### config.mk
export PLATFORM = ihp-sg13g2
export DESIGN_NAME = conv_kxk_seq_channel_core
export DESIGN_NICKNAME = d
export VERILOG_FILES = /design/src/rtl/conv_pkg.sv /design/src/rtl/conv_window_mac.sv /design/src/rtl/conv_kxk_seq_channel_core.sv
export SDC_FILE = /design/constraint.sdc
export NUM_CORES = 2
export LEC_CHECK = 0
export BUFFER_PORTS_ARGS = -buffer_cell sg13g2_buf_2
export CORE_MARGIN = 20
export CORE_UTILIZATION = 60
export CTS_CLUSTER_DIAMETER = 100
export DETAILED_ROUTE_END_ITERATION = 16
export PLACE_DENSITY = 0.75
export SLEW_MARGIN = 20
export SYNTH_ARGS = -nofsm -noshare
export SYNTH_HDL_FRONTEND = slang
export SYNTH_HIERARCHICAL = 1
export SYNTH_SLANG_ARGS = --single-unit
### constraint.sdc
create_clock -name clk -period 9.85 [get_ports clk]
set_input_delay 0.985 -clock clk [delete_from_list [all_inputs] [get_ports clk]]
set_output_delay 0.985 -clock clk [all_outputs]
set_load 0.05 [all_outputs]
### src/rtl/conv_pkg.sv
// Shared types and helpers for the sequential-channel KxK convolution core.
// Accumulator sizing and output range reduction live here so every instance agrees on them.
package conv_pkg;

    typedef enum logic [1:0] {
        ST_ACC   = 2'd0,
        ST_FLUSH = 2'd1,
        ST_OUT   = 2'd2
    } conv_state_e;

    // Widest value sat_trunc handles; accumulator widths must stay at or below this.
    localparam int SAT_W = 128;

    function automatic int acc_width(input int dw, input int rw, input int k, input int nc);
        int prod_w;
        prod_w = 2 * dw + $clog2(k * k * nc);
        return ((rw > prod_w) ? rw : prod_w) + 1;
    endfunction

    function automatic logic signed [SAT_W-1:0] sat_trunc(input logic signed [SAT_W-1:0] value,
                                                          input int rw, input bit saturate);
        logic signed [SAT_W-1:0] max_v;
        logic signed [SAT_W-1:0] min_v;
        logic signed [SAT_W-1:0] res;
        max_v = (SAT_W'(1) <<< (rw - 1)) - SAT_W'(1);
        min_v = -max_v - SAT_W'(1);
        if (saturate) begin
            if (value > max_v) begin
                res = max_v;
            end else if (value < min_v) begin
                res = min_v;
            end else begin
                res = value;
            end
        end else begin
            // Keep the low rw bits, sign-extended from bit rw-1.
            res = (value <<< (SAT_W - rw)) >>> (SAT_W - rw);
        end
        return res;
    endfunction

endpackage

### src/rtl/conv_window_mac.sv
// Combinational signed dot product of one KxK window against one KxK kernel.
// Products are kept at full 2*DATA_WIDTH precision and sign-extended into OUT_WIDTH.
module conv_window_mac
    import conv_pkg::*;
#(
    parameter int DATA_WIDTH = 8,
    parameter int KSIZE      = 3,
    parameter int OUT_WIDTH  = 22
) (
    input  logic [KSIZE-1:0][KSIZE-1:0][DATA_WIDTH-1:0] data_in,
    input  logic [KSIZE-1:0][KSIZE-1:0][DATA_WIDTH-1:0] kernel,
    output logic [OUT_WIDTH-1:0]                        dot
);

    localparam int PW = 2 * DATA_WIDTH;

    logic signed [PW-1:0]        prod_s;
    logic signed [OUT_WIDTH-1:0] sum_s;

    always_comb begin
        prod_s = '0;
        sum_s  = '0;
        for (int r = 0; r < KSIZE; r++) begin
            for (int c = 0; c < KSIZE; c++) begin
                prod_s = PW'($signed(data_in[r][c])) * PW'($signed(kernel[r][c]));
                sum_s  = sum_s + OUT_WIDTH'(prod_s);
            end
        end
    end

    assign dot = sum_s;

endmodule

### src/rtl/conv_kxk_seq_channel_core.sv
// One output pixel = bias + sum over channels of a KxK dot product, one channel per beat.
// ACC collects beats, FLUSH folds in the last partial and shapes the result, OUT holds it.
module conv_kxk_seq_channel_core
    import conv_pkg::*;
#(
    parameter int DATA_WIDTH   = 8,
    parameter int RESULT_WIDTH = 24,
    parameter int KSIZE        = 3,
    parameter int NUM_CHANNELS = 3,
    parameter int SATURATE     = 1
) (
    input  logic                                        clk,
    input  logic                                        rst,
    input  logic                                        in_valid,
    output logic                                        in_ready,
    input  logic [KSIZE-1:0][KSIZE-1:0][DATA_WIDTH-1:0] data_in,
    input  logic [KSIZE-1:0][KSIZE-1:0][DATA_WIDTH-1:0] kernel,
    input  logic [RESULT_WIDTH-1:0]                     bias,
    input  logic                                        relu_en,
    output logic                                        out_valid,
    input  logic                                        out_ready,
    output logic [RESULT_WIDTH-1:0]                     result,
    output logic                                        busy
);

    localparam int ACC_W = acc_width(DATA_WIDTH, RESULT_WIDTH, KSIZE, NUM_CHANNELS);
    localparam int CNT_W = (NUM_CHANNELS > 1) ? $clog2(NUM_CHANNELS) : 1;
    localparam logic [CNT_W-1:0] LAST_CH = CNT_W'(NUM_CHANNELS - 1);

    conv_state_e               state_q, state_d;
    logic [CNT_W-1:0]          ch_cnt_q, ch_cnt_d;
    logic signed [ACC_W-1:0]   acc_q, acc_d;
    logic signed [ACC_W-1:0]   psum_q, psum_d;
    logic                      psum_v_q, psum_v_d;
    logic                      relu_q, relu_d;
    logic [RESULT_WIDTH-1:0]   result_q, result_d;
    logic                      out_valid_q, out_valid_d;

    logic [ACC_W-1:0]          mac_s;
    logic                      beat_s;
    logic signed [ACC_W-1:0]   final_s;
    logic signed [ACC_W-1:0]   relu_val_s;
    logic signed [SAT_W-1:0]   sat_s;

    conv_window_mac #(
        .DATA_WIDTH (DATA_WIDTH),
        .KSIZE      (KSIZE),
        .OUT_WIDTH  (ACC_W)
    ) u_mac (
        .data_in (data_in),
        .kernel  (kernel),
        .dot     (mac_s)
    );

    assign in_ready  = (state_q == ST_ACC);
    assign busy      = !((state_q == ST_ACC) && (ch_cnt_q == '0));
    assign out_valid = out_valid_q;
    assign result    = result_q;

    always_comb begin
        state_d     = state_q;
        ch_cnt_d    = ch_cnt_q;
        psum_d      = psum_q;
        psum_v_d    = 1'b0;
        relu_d      = relu_q;
        result_d    = result_q;
        out_valid_d = out_valid_q;
        beat_s      = in_valid && in_ready;
        acc_d       = psum_v_q ? (acc_q + psum_q) : acc_q;
        final_s     = acc_q + psum_q;
        relu_val_s  = (relu_q && final_s[ACC_W-1]) ? '0 : final_s;
        sat_s       = sat_trunc(SAT_W'(relu_val_s), RESULT_WIDTH, SATURATE != 0);

        case (state_q)
            ST_ACC: begin
                if (beat_s) begin
                    psum_d   = $signed(mac_s);
                    psum_v_d = 1'b1;
                    // The previous pixel drained in FLUSH, so no pending psum collides with the bias load.
                    if (ch_cnt_q == '0) begin
                        acc_d  = ACC_W'($signed(bias));
                        relu_d = relu_en;
                    end
                    if (ch_cnt_q == LAST_CH) begin
                        ch_cnt_d = '0;
                        state_d  = ST_FLUSH;
                    end else begin
                        ch_cnt_d = ch_cnt_q + CNT_W'(1);
                    end
                end
            end
            ST_FLUSH: begin
                result_d    = sat_s[RESULT_WIDTH-1:0];
                out_valid_d = 1'b1;
                state_d     = ST_OUT;
            end
            ST_OUT: begin
                if (out_ready) begin
                    out_valid_d = 1'b0;
                    state_d     = ST_ACC;
                end
            end
            default: begin
                state_d = ST_ACC;
            end
        endcase
    end

    always_ff @(posedge clk) begin
        if (rst) begin
            state_q     <= ST_ACC;
            ch_cnt_q    <= '0;
            acc_q       <= '0;
            psum_q      <= '0;
            psum_v_q    <= 1'b0;
            relu_q      <= 1'b0;
            result_q    <= '0;
            out_valid_q <= 1'b0;
        end else begin
            state_q     <= state_d;
            ch_cnt_q    <= ch_cnt_d;
            acc_q       <= acc_d;
            psum_q      <= psum_d;
            psum_v_q    <= psum_v_d;
            relu_q      <= relu_d;
            result_q    <= result_d;
            out_valid_q <= out_valid_d;
        end
    end

endmodule
==> results.py <==
metrics = {
    "global_routing": {
        "grt_pass1_wl_um": 270500,
        "antenna_found_initial": 0,
        "grtUsagemetal4_pct": 0.5366,
        "first_global_vias": 42850,
        "grtUsagemetal3_pct": 22.60,
        "grt-ovfl-total": 0,
        "grt_usage_pct": 14.02,
        "use_metal2_pct": 34.08,
        "gr-max-usage-layer": "Metal2",
        "grt_max_degree": 17,
    },
    "floorplan": {
        "die_area_mm2": 0.1563,
        "rows": 93,
        "fp.dieW_um": 395.3,
        "io_pins": 200,
        "die_height_um": 395.3,
        "core-area_mm2": 0.1247,
        "start_util_pct": 60.75,
        "tap_cells": 0,
    },
    "placement": {
        "hpwl_um": 150700,
        "gp_congestion": 0.5328,
        "portBuffers": 199,
    },
    "detailed_routing": {
        "drt_iter0_markers": 3115,
        "ant_nets": 0,
        "vias": 46350,
        "first_pass_iters": 7,
        "wl_per_cell_um": 24.19,
        "viasPerCell": 6.436,
        "wl_um": 174200,
        "drc": 0,
    },
    "worst_hold_path": {
        "hp-start": "result[21]$_SDFFE_PP0P_",
        "whs_path_depth": 2,
        "min_path_type": "reg2reg",
        "min_to": "result[21]$_SDFFE_PP0P_",
    },
    "sta": {
        "clock_skew_ns": 0.009732,
        "setup_viol": 0,
        "max_slew_margin_pct": 70.71,
        "fin_setup_tns_ns": 0,
        "fin_crit_sh_pct": 64.66,
        "fmax_ghz": 0.1570,
        "rsz0062_at_grt": "false",
        "hold_viol": 0,
        "drv_fanout": 1,
        "slew_viol_final": 0,
        "tightest_slew_ns": 0.7344,
        "fin_crit_ns": 6.369,
    },
    "clocking": {
        "numClockSinks": 81,
        "holdBufCountCts": 0,
        "cts_made_buffers": 17,
        "clk_path_buf_depth": 2,
        "clk_latency_ns": 0.22,
        "ctsResizeCount": 0,
        "cts_tree": "built",
        "cts-root-buf": "buf_16",
        "htreeDepth": 4,
        "cts_setup_buffers": 0,
        "path_clk_slew_ns": 0.02,
    },
    "yosys": {
        "ys_warn_count": 4,
        "yosys.area_share.simple_pct": 32.30,
        "synth_common_cells": "nand2_1 (1129), xnor2_1 (1109), o21ai_1 (736)",
        "yosysUniqueCellTypes": 39,
        "yosysTopAreaCellShare_pct": 21.25,
        "syn_area_mm2": 0.07575,
        "synth.most_common_cell": "nand2_1",
        "synth_compound_area_share_pct": 22.34,
        "synth_top_area_cell": "xnor2_1",
        "synth_comb_area_leader": "simple AND/OR/NAND/NOR gates",
        "synth_seq_area_share_pct": 5.239,
        "synth_xor_area_share_pct": 29.24,
        "syn_inst": 7230,
        "synth-seq-cells": 81,
        "synthFlopType": "dfrbpq_1",
        "synth_mux_area_share_pct": 1.006,
        "synth.top_cells.by_area": "xnor2_1 (21%), nand2_1 (11%), o21ai_1 (8.8%), xor2_1 (8.0%), a21oi_1 (6.5%)",
        "syn_area_per_cell_um2": 10.48,
    },
    "layout": {
        "drive_gt1_share_pct": 3.458,
        "areaGrowthSynthToFinish_pct": -0.4671,
        "num_antenna_cells": 0,
        "nNetsFinal": 7361,
    },
    "job": {
        "cap_violations": 0,
    },
    "setup_path": {
        "arrival_ns": 6.46,
        "rr_worst_depth": 15,
        "critPathMaxStageDelay_ns": 0.29,
        "rr_endpoint": "result[11]$_SDFFE_PP0P_",
        "crit_path_end_kind": "register",
        "critPathLaunchType": "input port",
        "critPathRequiredTime_ns": 9.94,
        "worst-path-max-fanout": 8,
        "r2r_start": "psum_q[0]$_SDFFE_PP0P_",
        "rrSetupSlack_ns": 6.68,
        "critPathSlowestCell": "a221oi_1",
        "criticalPathCategory": "in2reg",
    },
    "run_status": {
        "status": "finished with violations",
        "violations": "max-fanout violations",
    },
}
## cell usage in the layout (no fill, tap or decap), types with 167 or more instances in the layout
cell	count
nor2_1	596
buf_1	378
xor2_1	417
a21oi_1	539
xnor2_1	1109
o21ai_1	736
and2_1	188
a22oi_1	167
nand2b_1	201
buf_2	199
nand2_1	1129
inv_1	224
## worst max-delay path by stage
stage | startpoint | end | slack [ns]
4_1_cts | kernel[42] | psum_q[18]$_SDFFE_PP0P_ | 3.65
6_report | data_in[24] | psum_q[18]$_SDFFE_PP0P_ | 3.48
2_1_floorplan | data_in[52] | psum_q[18]$_SDFFE_PP0P_ | 4.36
5_1_grt | data_in[24] | psum_q[18]$_SDFFE_PP0P_ | 2.98
3_3_place_gp | kernel[26] | psum_q[18]$_SDFFE_PP0P_ | 3.49
3_5_place_dp | kernel[42] | psum_q[18]$_SDFFE_PP0P_ | 3.42
## cell type report
cell class / instances / area [um2]
Tie cell: 81 / 587.9
Multi-Input combinational cell: 6221 / 64310
Fill cell: 7422 / 49300
Sequential cell: 81 / 3968
Timing Repair Buffer: 577 / 4549
Clock inverter: 15 / 81.65
Inverter: 209 / 1138
Clock buffer: 17 / 771.1
## layer usage
metal | vias to the layer above | share of wire, % | routed length (um)
Metal2 | 20960 | 49 | 85110
Metal1 | 23530 | - | -
Metal4 | 10 | 6.6 | 11530
Metal3 | 1852 | 44 | 77530
Metal5 | - | 0.028 | 49
## sequential cells by signal (all words and copies together), names as in the netlist
signal     count
out_valid      1
ch_cnt_q       2
relu_q         1
result        24
acc_q         25
psum_q        25
psum_v_q       1
state_q        2
## stage by stage
step                      hold WS (ns)  utilization [%]  worst slack, ns  instance area, um2  cells
final                           0.2791            60.47            3.481               75400   7201
after global routing            0.3009            60.47            2.981               75400   7201
after CTS                       0.2814            60.47            3.648               75400   7201
after detailed placement        0.2746            59.78            3.421               74550   7169
after global placement          0.2693            59.78            3.490               74550   7169
after floorplan                 0.2812                -            4.365               76340   7310
## kinds of logic after synthesis
logic type             count (synthesis)
multiplexers                          42
AO/OA/AOI/OAI                       1707
buffers and inverters                927
XOR/XNOR                            1526
AND/OR/NAND/NOR                     2946
flip-flops                            81
other                                  1
## critical path, delay by kind of cell
family / cells / cell delay [ns]
simple gates: 6 / 0.87
buf+inv: 4 / 0.62
xor+xnor: 8 / 1.48
compound gates: 16 / 2.46
Power is not shown: default switching activity piles up to over one toggle a cycle in this logic, so the estimate is an artifact.
